[src/rtl/p09_ball_mover_pkg.sv]
// Shared definitions for the breakout ball mover: state encoding, screen
// geometry and the serve-position helper.
package p09_pkg;

    typedef enum logic [1:0] {
        SERVE = 2'd0,
        PLAY  = 2'd1,
        LOST  = 2'd2
    } state_t;

    localparam logic [9:0] SCREEN_W    = 10'd640;
    localparam logic [8:0] SCREEN_H    = 9'd480;
    localparam logic [9:0] BALL_SIZE   = 10'd5;
    localparam logic [8:0] PADDLE_Y    = 9'd440;
    localparam logic [9:0] PADDLE_W    = 10'd40;
    localparam logic [2:0] STEP        = 3'd1;
    localparam logic [7:0] LOST_FRAMES = 8'd60;

    // Largest on-screen top-left coordinates and the resting row on the paddle.
    localparam logic [9:0] X_MAX   = SCREEN_W - BALL_SIZE;
    localparam logic [8:0] Y_MAX   = SCREEN_H - BALL_SIZE[8:0];
    localparam logic [8:0] SERVE_Y = PADDLE_Y - BALL_SIZE[8:0];

    // Ball centred on the paddle; wraps at 10 bits like the position register.
    function automatic logic [9:0] serve_x(input logic [9:0] paddle_x);
        return paddle_x + (PADDLE_W >> 1) - 10'd2;
    endfunction

endpackage

[src/rtl/p09_ball_mover_if.sv]
// Painter/playfield link of the ball mover: per-pixel edge and solid flags
// toward the mover, ball position and direction back toward the painter.
interface p09_ball_mover_if;
    logic       display_active;
    logic       in_ball_top;
    logic       in_ball_bottom;
    logic       in_ball_left;
    logic       in_ball_right;
    logic       solid;
    logic       paddle;
    logic [9:0] x;
    logic [8:0] y;
    logic       dir_x;
    logic       dir_y;

    modport master (
        output display_active, in_ball_top, in_ball_bottom, in_ball_left,
               in_ball_right, solid, paddle,
        input  x, y, dir_x, dir_y
    );

    modport slave (
        input  display_active, in_ball_top, in_ball_bottom, in_ball_left,
               in_ball_right, solid, paddle,
        output x, y, dir_x, dir_y
    );
endinterface

[src/rtl/p09_hit_latch.sv]
// Sticky per-frame collision flags. Outputs include a hit arriving in the
// current cycle so a collision coinciding with frame_pulse is not lost.
// Optional paddle-hit flag built only with P09_BALL_SPEEDUP_EN.
module p09_hit_latch (
    input  logic clk,
    input  logic nRst,
    input  logic frame_pulse,
    input  logic display_active,
    input  logic solid,
    input  logic in_ball_top,
    input  logic in_ball_bottom,
    input  logic in_ball_left,
    input  logic in_ball_right,
    output logic hit_t,
    output logic hit_b,
    output logic hit_l,
    output logic hit_r
`ifdef P09_BALL_SPEEDUP_EN
    ,
    input  logic paddle,
    output logic hit_pad
`endif
);

    logic [3:0] set_s;
    logic [3:0] flag_r;

    assign set_s = {4{display_active & solid}} &
                   {in_ball_top, in_ball_bottom, in_ball_left, in_ball_right};

    // Accumulate edge hits over the frame; frame_pulse consumes and clears them.
    always_ff @(posedge clk or negedge nRst) begin
        if (!nRst)            flag_r <= 4'b0000;
        else if (frame_pulse) flag_r <= 4'b0000;
        else                  flag_r <= flag_r | set_s;
    end

    assign {hit_t, hit_b, hit_l, hit_r} = flag_r | set_s;

`ifdef P09_BALL_SPEEDUP_EN
    logic pad_set_s;
    logic pad_r;

    assign pad_set_s = display_active & solid & paddle & in_ball_bottom;

    // Paddle contact flag with the same frame-scoped lifetime as the edge flags.
    always_ff @(posedge clk or negedge nRst) begin
        if (!nRst)            pad_r <= 1'b0;
        else if (frame_pulse) pad_r <= 1'b0;
        else                  pad_r <= pad_r | pad_set_s;
    end

    assign hit_pad = pad_r | pad_set_s;
`endif

endmodule

[src/rtl/p09_ball_mover.sv]
// Breakout ball motion controller: serve/play/lost sequencing, reflection
// and once-per-frame stepping of the ball's top-left position.
// Optional macro P09_BALL_SPEEDUP_EN doubles the step after 7 paddle-hit frames.
module p09_ball_mover
    import p09_pkg::*;
(
    input  logic             clk,
    input  logic             nRst,
    input  logic             frame_pulse,
    input  logic [9:0]       paddle_x,
    input  logic             launch,
    p09_ball_mover_if.slave  bus,
    output logic             ball_lost,
    output logic             playing
);

    state_t      state_r, state_s;
    logic [9:0]  x_r, x_s;
    logic [8:0]  y_r, y_s;
    logic        dir_x_r, dir_x_s, dir_y_r, dir_y_s;
    logic [7:0]  lost_cnt_r, lost_cnt_s;
    logic        ball_lost_r, ball_lost_s;
    logic        playing_r;
    logic        hit_t_s, hit_b_s, hit_l_s, hit_r_s;
    logic [3:0]  step_s;
    logic [10:0] x_sum_s;
    logic [9:0]  y_sum_s;
    logic        ndx_s, ndy_s;
`ifdef P09_BALL_SPEEDUP_EN
    logic        hit_pad_s;
    logic [2:0]  pad_cnt_r, pad_cnt_s;
`endif

    p09_hit_latch u_hit_latch (
        .clk            (clk),
        .nRst           (nRst),
        .frame_pulse    (frame_pulse),
        .display_active (bus.display_active),
        .solid          (bus.solid),
        .in_ball_top    (bus.in_ball_top),
        .in_ball_bottom (bus.in_ball_bottom),
        .in_ball_left   (bus.in_ball_left),
        .in_ball_right  (bus.in_ball_right),
        .hit_t          (hit_t_s),
        .hit_b          (hit_b_s),
        .hit_l          (hit_l_s),
        .hit_r          (hit_r_s)
`ifdef P09_BALL_SPEEDUP_EN
        ,
        .paddle         (bus.paddle),
        .hit_pad        (hit_pad_s)
`endif
    );

    // Effective per-axis step for this frame.
    always_comb begin
`ifdef P09_BALL_SPEEDUP_EN
        if (pad_cnt_r == 3'd7) step_s = {STEP, 1'b0};
        else                   step_s = {1'b0, STEP};
`else
        step_s = {1'b0, STEP};
`endif
    end

    // Next-state, reflection and movement; everything advances only on frame_pulse.
    always_comb begin
        state_s     = state_r;
        x_s         = x_r;
        y_s         = y_r;
        dir_x_s     = dir_x_r;
        dir_y_s     = dir_y_r;
        lost_cnt_s  = lost_cnt_r;
        ball_lost_s = 1'b0;
        ndx_s       = dir_x_r;
        ndy_s       = dir_y_r;
        x_sum_s     = {1'b0, x_r} + {7'd0, step_s};
        y_sum_s     = {1'b0, y_r} + {6'd0, step_s};
`ifdef P09_BALL_SPEEDUP_EN
        pad_cnt_s   = pad_cnt_r;
`endif
        if (frame_pulse) begin
            case (state_r)
                SERVE: begin
                    x_s = serve_x(paddle_x);
                    y_s = SERVE_Y;
                    if (launch) begin
                        state_s = PLAY;
                        dir_x_s = 1'b0;
                        dir_y_s = 1'b1;
                    end else begin
                        state_s = SERVE;
                    end
                end
                PLAY: begin
                    // Only hits opposing the travel direction reflect, so a ball
                    // still overlapping a solid is not bounced back into it.
                    if (hit_l_s && dir_x_r)        ndx_s = 1'b0;
                    else if (hit_r_s && !dir_x_r)  ndx_s = 1'b1;
                    else                           ndx_s = dir_x_r;
                    if (hit_t_s && dir_y_r)        ndy_s = 1'b0;
                    else if (hit_b_s && !dir_y_r)  ndy_s = 1'b1;
                    else                           ndy_s = dir_y_r;
                    dir_x_s = ndx_s;
                    dir_y_s = ndy_s;

                    if (ndx_s) begin
                        if (x_r < {6'd0, step_s}) begin
                            x_s     = 10'd0;
                            dir_x_s = 1'b0;
                        end else begin
                            x_s = x_r - {6'd0, step_s};
                        end
                    end else if (x_sum_s > {1'b0, X_MAX}) begin
                        x_s     = X_MAX;
                        dir_x_s = 1'b1;
                    end else begin
                        x_s = x_sum_s[9:0];
                    end

                    if (ndy_s) begin
                        if (y_r < {5'd0, step_s}) begin
                            y_s     = 9'd0;
                            dir_y_s = 1'b0;
                        end else begin
                            y_s = y_r - {5'd0, step_s};
                        end
                    end else if (y_sum_s > {1'b0, Y_MAX}) begin
                        // Ball leaves through the bottom: keep its last visible spot.
                        state_s     = LOST;
                        ball_lost_s = 1'b1;
                        lost_cnt_s  = 8'd0;
                        x_s         = x_r;
                        y_s         = y_r;
                    end else begin
                        y_s = y_sum_s[8:0];
                    end
`ifdef P09_BALL_SPEEDUP_EN
                    if (hit_pad_s && (pad_cnt_r != 3'd7)) pad_cnt_s = pad_cnt_r + 3'd1;
                    else                                  pad_cnt_s = pad_cnt_r;
`endif
                end
                LOST: begin
                    if (lost_cnt_r == (LOST_FRAMES - 8'd1)) begin
                        state_s = SERVE;
                        x_s     = serve_x(paddle_x);
                        y_s     = SERVE_Y;
`ifdef P09_BALL_SPEEDUP_EN
                        pad_cnt_s = 3'd0;
`endif
                    end else begin
                        lost_cnt_s = lost_cnt_r + 8'd1;
                    end
                end
                default: begin
                    state_s = SERVE;
                end
            endcase
        end else begin
            state_s = state_r;
        end
    end

    // State, position and status registers.
    always_ff @(posedge clk or negedge nRst) begin
        if (!nRst) begin
            state_r     <= SERVE;
            x_r         <= serve_x(10'd0);
            y_r         <= SERVE_Y;
            dir_x_r     <= 1'b0;
            dir_y_r     <= 1'b1;
            lost_cnt_r  <= 8'd0;
            ball_lost_r <= 1'b0;
            playing_r   <= 1'b0;
        end else begin
            state_r     <= state_s;
            x_r         <= x_s;
            y_r         <= y_s;
            dir_x_r     <= dir_x_s;
            dir_y_r     <= dir_y_s;
            lost_cnt_r  <= lost_cnt_s;
            ball_lost_r <= ball_lost_s;
            playing_r   <= (state_s == PLAY);
        end
    end

`ifdef P09_BALL_SPEEDUP_EN
    // Paddle-hit frame counter that unlocks the faster step.
    always_ff @(posedge clk or negedge nRst) begin
        if (!nRst) pad_cnt_r <= 3'd0;
        else       pad_cnt_r <= pad_cnt_s;
    end
`endif

    assign bus.x     = x_r;
    assign bus.y     = y_r;
    assign bus.dir_x = dir_x_r;
    assign bus.dir_y = dir_y_r;
    assign ball_lost = ball_lost_r;
    assign playing   = playing_r;

endmodule

[src/flat_wrapper.sv]
// flat-port wrapper written by rule: the top's interface ports become plain ports
module p09_ball_mover_flat import p09_pkg::*;
  (clk, nRst, frame_pulse, paddle_x, launch, ball_lost, playing, bus_display_active, bus_in_ball_top, bus_in_ball_bottom, bus_in_ball_left, bus_in_ball_right, bus_solid, bus_paddle, bus_x, bus_y, bus_dir_x, bus_dir_y);
  p09_ball_mover_if bus_i ();
  input  logic clk;
  input  logic nRst;
  input  logic frame_pulse;
  input  logic [9:0] paddle_x;
  input  logic launch;
  output logic ball_lost;
  output logic playing;
  input wire logic [$bits(bus_i.display_active)-1:0] bus_display_active;
  input wire logic [$bits(bus_i.in_ball_top)-1:0] bus_in_ball_top;
  input wire logic [$bits(bus_i.in_ball_bottom)-1:0] bus_in_ball_bottom;
  input wire logic [$bits(bus_i.in_ball_left)-1:0] bus_in_ball_left;
  input wire logic [$bits(bus_i.in_ball_right)-1:0] bus_in_ball_right;
  input wire logic [$bits(bus_i.solid)-1:0] bus_solid;
  input wire logic [$bits(bus_i.paddle)-1:0] bus_paddle;
  output wire logic [$bits(bus_i.x)-1:0] bus_x;
  output wire logic [$bits(bus_i.y)-1:0] bus_y;
  output wire logic [$bits(bus_i.dir_x)-1:0] bus_dir_x;
  output wire logic [$bits(bus_i.dir_y)-1:0] bus_dir_y;
  assign bus_i.display_active = bus_display_active;
  assign bus_i.in_ball_top = bus_in_ball_top;
  assign bus_i.in_ball_bottom = bus_in_ball_bottom;
  assign bus_i.in_ball_left = bus_in_ball_left;
  assign bus_i.in_ball_right = bus_in_ball_right;
  assign bus_i.solid = bus_solid;
  assign bus_i.paddle = bus_paddle;
  assign bus_x = bus_i.x;
  assign bus_y = bus_i.y;
  assign bus_dir_x = bus_i.dir_x;
  assign bus_dir_y = bus_i.dir_y;
  p09_ball_mover u_core (.clk(clk), .nRst(nRst), .frame_pulse(frame_pulse), .paddle_x(paddle_x), .launch(launch), .bus(bus_i), .ball_lost(ball_lost), .playing(playing));
endmodule
[config.mk]
export PLATFORM = ihp-sg13g2
export DESIGN_NAME = p09_ball_mover_flat
export DESIGN_NICKNAME = d
export VERILOG_FILES = /design/src/rtl/p09_ball_mover_pkg.sv /design/src/rtl/p09_ball_mover_if.sv /design/src/rtl/p09_hit_latch.sv /design/src/rtl/p09_ball_mover.sv /design/src/flat_wrapper.sv
export SDC_FILE = /design/constraint.sdc
export NUM_CORES = 1
export LEC_CHECK = 0
export ABC_CLOCK_PERIOD_IN_PS = 1700
export BUFFER_PORTS_ARGS = -buffer_cell sg13g2_buf_1
export CAP_MARGIN = 20
export CORE_ASPECT_RATIO = 1.4
export CORE_MARGIN = 22
export CORE_UTILIZATION = 35
export DETAILED_ROUTE_END_ITERATION = 6
export PLACE_DENSITY = 0.61
export SLEW_MARGIN = 0
export SYNTH_ARGS = -nofsm -noshare
export SYNTH_HDL_FRONTEND = slang
export SYNTH_SLANG_ARGS = --single-unit
[constraint.sdc]
create_clock -name clk -period 1.7 [get_ports clk]
set_input_delay 0 -clock clk [delete_from_list [all_inputs] [get_ports clk]]
set_output_delay 0 -clock clk [all_outputs]
set_load 0.03 [all_outputs]
## After elaboration in Yosys (flattened, before gate mapping)

Index checks and enable logic that the tools add are counted.

| storage, ports and cells | value |
|---|---|
| output and inout bits | 23 |
| RAM bits | 0 |
| memories | 0 |
| flip-flop bits (word level) | 37 |
| memory bits (read-only) | 0 |
| bits of input ports | 21 |
| bits in latches | 0 |
| word-level logic and storage cells | 90 |

| cells by class | value |
|---|---|
| reductions and logical operators | 13 |
| bitwise gates (word level) | 3 |
| shift operators | 0 |
| equality and inequality tests | 10 |
| div/mod/pow operators | 0 |
| multiply operators | 0 |
| magnitude comparators | 4 |
| add/sub/neg operators | 7 |
| mux-type cells | 44 |

Operators with widths:

| cell | number |
|---|---|
| 10-bit two-way mux | 6 |
| 9-bit two-way mux | 4 |
| 10-bit case mux with 3 select lines | 1 |
| 9-bit case mux with 3 select lines | 1 |
| 8-bit two-way mux | 3 |
| 1-bit two-way mux | 20 |
| 8-bit case mux with 2 select lines | 1 |
| 10-bit by 1-bit adder with 11-bit output (second input constant) | 1 |
| 11-bit by 10-bit > comparator with 1-bit output (second input constant) | 1 |
| 10-bit by 5-bit adder with 10-bit output (second input constant) | 1 |
| 9-bit by 1-bit adder with 10-bit output (second input constant) | 1 |
| 10-bit by 9-bit > comparator with 1-bit output (second input constant) | 1 |
| 10-bit by 1-bit < comparator with 1-bit output (second input constant) | 1 |
| 10-bit by 1-bit subtractor with 10-bit output (second input constant) | 1 |
| 10-bit by 2-bit subtractor with 10-bit output (second input constant) | 1 |
| 9-bit by 1-bit < comparator with 1-bit output (second input constant) | 1 |
| 9-bit by 1-bit subtractor with 9-bit output (second input constant) | 1 |
| 8-bit by 1-bit adder with 8-bit output (second input constant) | 1 |
| 8-bit by 6-bit == test with 1-bit output (second input constant) | 1 |
| 2-bit two-way mux | 4 |
| 2-bit inequality test (second input constant) | 3 |
| 2-bit case mux with 3 select lines | 1 |
| 5-bit AND reduction | 1 |
| 4-bit bitwise AND | 1 |
| other kinds (15) | 23 |

## Longest topological paths before layout

Gate-level depths: netlist of the first run.

| depth | value |
|---|---|
| word-level depth | 12 |
| gate-level depth with buffers | 9 |
| depth with buffers taken out | 6 |

## By module

From an unflattened synthesis of the first run, not the netlist that was laid out.

| unflattened totals | value |
|---|---|
| cells, all modules | 371 |
| area total of the unflattened synthesis | 5,020.1 um^2 |

Modules (own cells, without submodules):

| module | area each (um^2) | times used | cells an instance | sequential area each (um^2) |
|---|---|---|---|---|
| p09_ball_mover | 4,700.7 | 1 | 351 | 1,616.6 |
| p09_hit_latch | 319.3 | 1 | 20 | 196.0 |

## Worst setup path after synthesis of the first run

No wires, ideal clock.

| timing path | value |
|---|---|
| path type | register -> register |
| from | register u_core.y_r[3], in the netlist u_core.bus.y[3] |
| to | register u_core.y_r[2], in the netlist u_core.bus.y[2] |
| path slack | 0.416 ns |
| buffers on the path | 3 |
| required time | 1.571 ns |
| cell stages (with the launch flop) | 10 |
| data arrival time | 1.156 ns |
| library setup time | 0.129 ns |
| clock period less this slack | 1.284 ns |
| cells stage by stage | dfrbpq_1 -> buf_2 -> nand2b_1 -> a22oi_1 -> and4_1 -> or2_1 -> buf_4 -> buf_8 -> nand2_1 -> a22oi_1 |

| on the way | value |
|---|---|
| word-level cells in the longest chain between the ends | 4 |
| elaborated cells between the ends (all ways) | 8 |
| classes of those cells | add/sub: 1; order compare: 2; eq/ne: 1; mux: 3; reduce/logical: 1 |

RTL lines:

| element | RTL line | source |
|---|---|---|
| start: declaration | p09_ball_mover.sv:19 | `logic [8:0] y_r, y_s;` |
| start signal: assignment | p09_ball_mover.sv:177 | `y_r <= y_s;` |
| 9-bit by 1-bit adder with 10-bit output or 9-bit by 1-bit < comparator with 1-bit output (tied branches) | p09_ball_mover.sv:77, p09_ball_mover.sv:121 |  |
| 10-bit by 9-bit > comparator with 1-bit output or 9-bit two-way mux (tied branches) | p09_ball_mover.sv:127, p09_ball_mover.sv:121 |  |
| 3-bit by 2-bit inequality test with 1-bit output (no source line) or 9-bit two-way mux (tied branches) | n/a |  |
| 4-bit AND reduction (no source line) or 9-bit case mux with 3 select lines (tied branches) | n/a |  |

Several ways; a longest one is shown, not always the timed one.
A chain may end at the register's enable or synchronous reset.

## Worst setup path after layout of the first run

| timing path | value |
|---|---|
| from | register u_core.y_r[0], in the netlist u_core.bus.y[0] |
| to | register u_core.lost_cnt_r[2] |

| on the way | value |
|---|---|
| word-level cells in the longest chain between the ends | 4 |

RTL lines:

| element | RTL line | source |
|---|---|---|
| 9-bit by 1-bit adder with 10-bit output | p09_ball_mover.sv:77 | `y_sum_s = {1'b0, y_r} + {6'd0, step_s};` |
| 10-bit by 9-bit > comparator with 1-bit output | p09_ball_mover.sv:127 | `end else if (y_sum_s > {1'b0, Y_MAX}) begin` |
| 2-bit by 1-bit inequality test with 1-bit output (no source line) | n/a |  |
| 5-bit AND reduction (no source line) | n/a |  |
| end signal: assignment | p09_ball_mover.sv:180 | `lost_cnt_r <= lost_cnt_s;` |
| end: declaration | p09_ball_mover.sv:21 | `logic [7:0] lost_cnt_r, lost_cnt_s;` |

No other way between the ends.

==> metrics, run 1 <==
status=complete, no violations; n_diodes=0; sequential share of power=41.8%; Slew Viols, Final=0; RR Endpoint=u_core.lost_cnt_r[2]$_DFFE_PN0P_; CP endpoint kind=flip-flop; max-fanout violation count=0; routability cong.=0.4942; initial antenna violation count=0; clock sink count=37; clock power share=15.4%; CTS root buffer=buf_8; pin count of the biggest net entering global routing=9; crit-path cells=or2_1 -> a22oi_1 -> and4_1 -> o21ai_1 -> buf_1 -> o21ai_1 -> o21ai_1; Hold Path Depth=3; tapcell count=0; Worst path most repeated cell=o21ai_1; vias in the first global route=2819; leak pwr=0.5375 µW; Min-Delay Path Class=input pin to flip-flop; RSZ-0062 raised after global routing=false; Via Count=2955; critical path's slowest cell=and4_1; starting utilization of the core area=35.46%; CTS tree=built; Slew @ Worst Pin=0.3943 ns; max_cap viols=0; Post-CTS Setup Inserts=0; Crit path largest cell delay=0.27 ns; chip width=144.8 µm; FF+latch count, synth=37; internal power=2590 µW; Crit Path Max Fanout=7; Post-CTS Hold Fix Bufs=0; share of layout cells above drive strength 1=3.636%; Buf+Inv Stages, Crit Path=1; final net count=460; CTS H-tree lvls=3; drt pass-1 iters=4; Die Ht=185.1 µm; cell area after synthesis=4975 µm²; post-synthesis cell count=366; peak supply drop=5901 µV; total track usage=5.955%; CTS max path bufs=2; routed vias/inst=6.716; switching pwr=1583 µW; power per cell area=738.9 nW/µm²; fin crit share=85.99%; Post-Route WL=11540 µm; sequential element share of the synthesized area=36.44%; Arr. time, crit path=1.51 ns; kind of start point of the critical path=flip-flop; Power Total=4173 µW; syn nets=387; Crit. Startpoint=u_core.bus.y[0]$_DFFE_PN1P_; total gr overflow=0; ANT nets after route=0; # IOs=44; core area=14030 µm²; initial DRC count=186; Port-buffer cells=42; setup TNS=0 ns; Worst R2R Setup Slack=0.24 ns; wire length per cell=26.23 µm; path depth of the worst reg2reg path=7; Clock Pin Slew Worst Setup and Hold Paths=0.03 ns; final hold violation count=0; min cycle time layout=1.462 ns; Gate power share=42.8%; WS Path Type=flip-flop to flip-flop; row count=37; Layout area overhead=13.53%; Switching Share=37.93%; clock buffer count from CTS=9; Primary FF master, synth=dfrbpq_1; CP required=1.75 ns; reg-to-reg startpoint=u_core.bus.y[0]$_DFFE_PN1P_; Clock Skews=0.003176 ns; DR DRC count=0; first-pass GRT wire length=17910 µm; Worst slew margin=84.28%; CTS resizes=0; Hold Startpoint=bus_in_ball_bottom; final setup fails=0; synth unique cells=31; CP delay by family, top=compound AO/OA/AOI/OAI gates; DP HPWL=9103 µm; Clk Latency, worst-skew pair=0.17 ns; fmax=0.6840 GHz; syn avg cell area=13.59 µm²; Die ar.=26790 µm²; synth warn=1; Hold EP=u_core.u_hit_latch.flag_r[2]$_DFF_PN0_
==> area by class of cell <==
cell class / count / area (µm²)
fillers: 940 / 8383
clock buffers: 9 / 212.3
multi-input cells: 288 / 2869
flip-flops and latches: 37 / 1813
clock inverters: 3 / 16.33
inverters: 25 / 136.1
repair buffers: 78 / 602.4
==> cell families after synthesis <==
kind of cell | count (synthesis) | synth area share (%)
DFF | 37 | 36.44
and+or+nand+nor | 158 | 29.54
AOI/OAI and AO/OA | 116 | 23.73
buffers and inverters | 41 | 5.909
muxes | 4 | 1.459
xor gates and xnor gates | 10 | 2.918
==> how the worst max path moves through the flow <==
stage | end | depth (start not counted)
floorplan | u_core.bus.y[2]$_DFFE_PN0P_ | 9
global placement | u_core.bus.x[5]$_DFFE_PN0P_ | 7
detailed placement | u_core.lost_cnt_r[4]$_DFFE_PN0P_ | 7
CTS | u_core.lost_cnt_r[4]$_DFFE_PN0P_ | 7
global route | u_core.bus.y[2]$_DFFE_PN0P_ | 8
finish | u_core.lost_cnt_r[2]$_DFFE_PN0P_ | 7
==> Yosys cell counts (6+ instances only) <==
cell type	instances	area, µm²
and3_1	10	127.0
nor2_1	35	254.0
a22oi_1	13	141.0
xnor2_1	8	116.1
and2_1	9	81.65
and4_1	8	116.1
nand3_1	13	117.9
inv_1	25	136.1
a21o_1	8	101.6
o21ai_1	52	471.7
nand2b_1	11	99.79
nor3_1	16	145.2
nor2b_1	8	72.58
nand2_1	25	181.4
buf_1	7	50.80
a21oi_1	29	263.1
buf_2	6	54.43
dfrbpq_1	37	1813
a221oi_1	14	203.2
==> power by group through the flow <==
| stage | combinational, µW | clock, µW | sequential (µW) |
|---|---|---|---|
| after floorplan | 1160 | 0 | 1820 |
| after global placement | 1770 | 0 | 1750 |
| after detailed placement | 1790 | 0 | 1750 |
| after CTS | 1800 | 658 | 1750 |
| after global routing | 1990 | 695 | 1780 |
| final | 1790 | 642 | 1740 |
==> through the flow <==
step,worst slack (ns),util [%],cells,area (µm²),hold WS (ns)
finish,0.2381,40.26,440,5648,0.02629
global route,0.1145,40.26,440,5648,0.01914
floorplan,0.4155,-,366,4975,0.09701
CTS,0.2293,40.26,440,5648,0.01385
global placement,0.2317,38.63,428,5420,0.1968
detailed placement,0.2395,38.63,428,5420,0.1979
==> placed cells by master (no fill, tap or decap), drive strengths merged <==
cell and instances:
buf 87, o21ai 52, dfrbpq 37, nor2 35, a21oi 29, inv 28
nand2 25, nor3 16, a221oi 14, nand3 13, a22oi 13, and3 12
nand2b 11, and2 9, and4 8, nor2b 8, a21o 8, xnor2 8
nor4 6, nand3b 5, or2 4, mux2 4, nand4 3, or3 2
xor2 2, or4 1
==> routing by layer <==
metal	GRT usage, %	wire length, µm
Metal2	17.77	6596
Metal3	7.414	4394
Metal4	0.1413	542
Metal5	0	10
==> worst min-delay path: cells and delay by family <==
family	cells	cell delay, ns
and+or+nand+nor	1	0.03
buffers and inverters	1	0.06
AOI/OAI and AO/OA	1	0.07
==> registers in the layout, indices dropped and copies added (netlist names), 2 cells and up <==
name,flops
u_core.u_hit_latch.flag_r,4
u_core.bus.y,9
u_core.state_r,2
u_core.lost_cnt_r,8
u_core.bus.x,10
Power figures use the tool's default switching activity.
==> run 2, diff against run 1 <==
--- a/config.mk
+++ b/config.mk
@@ -10,9 +10,9 @@
 export CAP_MARGIN = 20
 export CORE_ASPECT_RATIO = 1.4
 export CORE_MARGIN = 22
-export CORE_UTILIZATION = 35
+export CORE_UTILIZATION = 55
 export DETAILED_ROUTE_END_ITERATION = 6
-export PLACE_DENSITY = 0.61
+export PLACE_DENSITY = 0.86
 export SLEW_MARGIN = 0
 export SYNTH_ARGS = -nofsm -noshare
 export SYNTH_HDL_FRONTEND = slang
==> metrics, run 2 (same netlist as run 1, synthesis figures left out) <==
footprint of the multi-input gates=2869 µm²; WS Path Type=input pin to flip-flop; clock buffer count from CTS=9; n_diodes=0; Gate power share=45.2%; CP delay by family, top=buffers and inverters; crit-path cells=dlygate4sd3_1 -> buf_1 -> nand3_1 -> a221oi_1 -> buf_2 -> buf_1 -> buf_1 -> nor3_1 -> nor4_1 -> o21ai_1 -> o21ai_1; Power Total=3923 µW; min cycle time layout=1.564 ns; internal power=2373 µW; CTS root buffer=buf_4; total gr overflow=0; CTS H-tree lvls=3; RSZ-0062 raised after global routing=false; clock power share=10.4%; WHS=0.01870 ns; DR DRC count=0; Post-Route WL=10950 µm; Worst path most repeated cell=buf_1; leak pwr=0.2150 µW; Clk Latency, worst-skew pair=0.23 ns; first-pass GRT wire length=17220 µm; initial antenna violation count=0; Buf+Inv Stages, Crit Path=5; max_cap viols=0; kind of start point of the critical path=input pin; sequential cell area=1813 µm²; row count=29; commonest non-fill, non-tap cell in the layout=buf_1; DP HPWL=8596 µm; vias in the first global route=2741; Arr. time, crit path=1.67 ns; setup TNS=0 ns; drt pass-1 iters=4; share of layout cells above drive strength 1=3.386%; Die Ht=156.5 µm; initial DRC count=329; Port-buffer cells=42; Placed Cells=425; critical path's slowest cell=dlygate4sd3_1; # IOs=44; peak supply drop=3753 µV; switching pwr=1550 µW; Worst R2R Setup Slack=0.15 ns; fmax=0.6395 GHz; core area=8787 µm²; routed vias/inst=6.880; Clock Skews=0.005677 ns; starting utilization of the core area=56.62%; CTS max path bufs=2; Clock Pin Slew Worst Setup and Hold Paths=0.04 ns; routability cong.=0.4930; status=complete, no violations; CTS tree=built; Min-Delay Path Class=input pin to flip-flop; final setup fails=0; tapcell count=0; pin count of the biggest net entering global routing=9; commonest cells after routing, fill and taps aside=buf_1 (73), o21ai_1 (52), dfrbpq_1 (37), nor2_1 (35), a21oi_1 (29); CP endpoint kind=flip-flop; Crit Path Max Fanout=8; max FFs per register=10; CP required=1.80 ns; Worst slew margin=84.23%; max-fanout violation count=0; Layout area overhead=12.91%; sequential share of power=44.3%; Post-Layout Cell Count=443; Slew @ Worst Pin=0.3955 ns; clock sink count=37; fin crit share=91.98%; Via Count=3048; power per cell area=698.4 nW/µm²; chip width=124.4 µm; total track usage=7.857%; Crit path largest cell delay=0.34 ns; post-layout util=63.93%; ANT nets after route=0; # fillers=506; final hold violation count=0; Slew Viols, Final=0; wire length per cell=24.71 µm; Switching Share=39.50%; Die ar.=19470 µm²; final net count=463
## run 2: layout make-up
type                       instances  area share [%]
inverter                          25           2.422
sequential                        37           32.27
multi-input combinational        288           51.07
clock buffer                       9           2.326
clock inverter                     3          0.2907
timing repair buffer              81           11.63
## run 2: layer usage
| layer | vias up | track usage [%] | part of all wire, % | wire [µm] |
|---|---|---|---|---|
| Metal1 | 1507 | - | - | - |
| Metal2 | 1403 | 24.40 | 57 | 6262 |
| Metal3 | 138 | 9.238 | 36 | 3939 |
| Metal4 | 0 | 0 | 6.8 | 745 |
| Metal5 | - | 0 | 0 | 0 |
## run 2: worst min-delay path, cell delays in order
cell and delay [ns]:
buf_1 0.08, a21oi_1 0.08, a22oi_1 0.05
## run 2: path summary, 6_finish.rpt
check,start,to,cells past startpoint
worst max-delay path,bus_in_ball_top,u_core.bus.y[6]$_DFFE_PN0P_,11
worst min-delay path,paddle_x[1],u_core.bus.x[1]$_DFFE_PN1P_,3
worst max register to register,u_core.bus.dir_y$_DFFE_PN1P_,u_core.bus.y[6]$_DFFE_PN0P_,9
worst min register to register,u_core.u_hit_latch.flag_r[0]$_DFF_PN0_,u_core.u_hit_latch.flag_r[0]$_DFF_PN0_,2
max in group asynchronous,nRst,u_core.bus.x[5]$_DFFE_PN0P_,3
min in group asynchronous,nRst,u_core.bus.y[5]$_DFFE_PN1P_,2
## run 2: metrics by stage
step / area, µm² / worst slack, ns
after floorplan: 4975 / 0.4155
after global placement: 5380 / 0.1912
after detailed placement: 5380 / 0.1087
after CTS: 5608 / 0.08731
after global routing: 5617 / 0.02543
final: 5617 / 0.1363
## run 2: power by group through the flow
stage / Clock [µW] / Sequential [µW] / Combinational [µW]
final: 409 / 1740 / 1770
after global routing: 455 / 1770 / 1950
after CTS: 416 / 1740 / 1750
after detailed placement: 0 / 1750 / 1740
after global placement: 0 / 1750 / 1680
after floorplan: 0 / 1820 / 1160
## run 2: what timing repair did
item                                    4_1_cts  5_1_grt
hold buffers                                  5        0
endpoints found under the setup margin        0        3
hold endpoints to repair                      5        0
gates resized for setup                       0        1
setup buffers                                 0        1
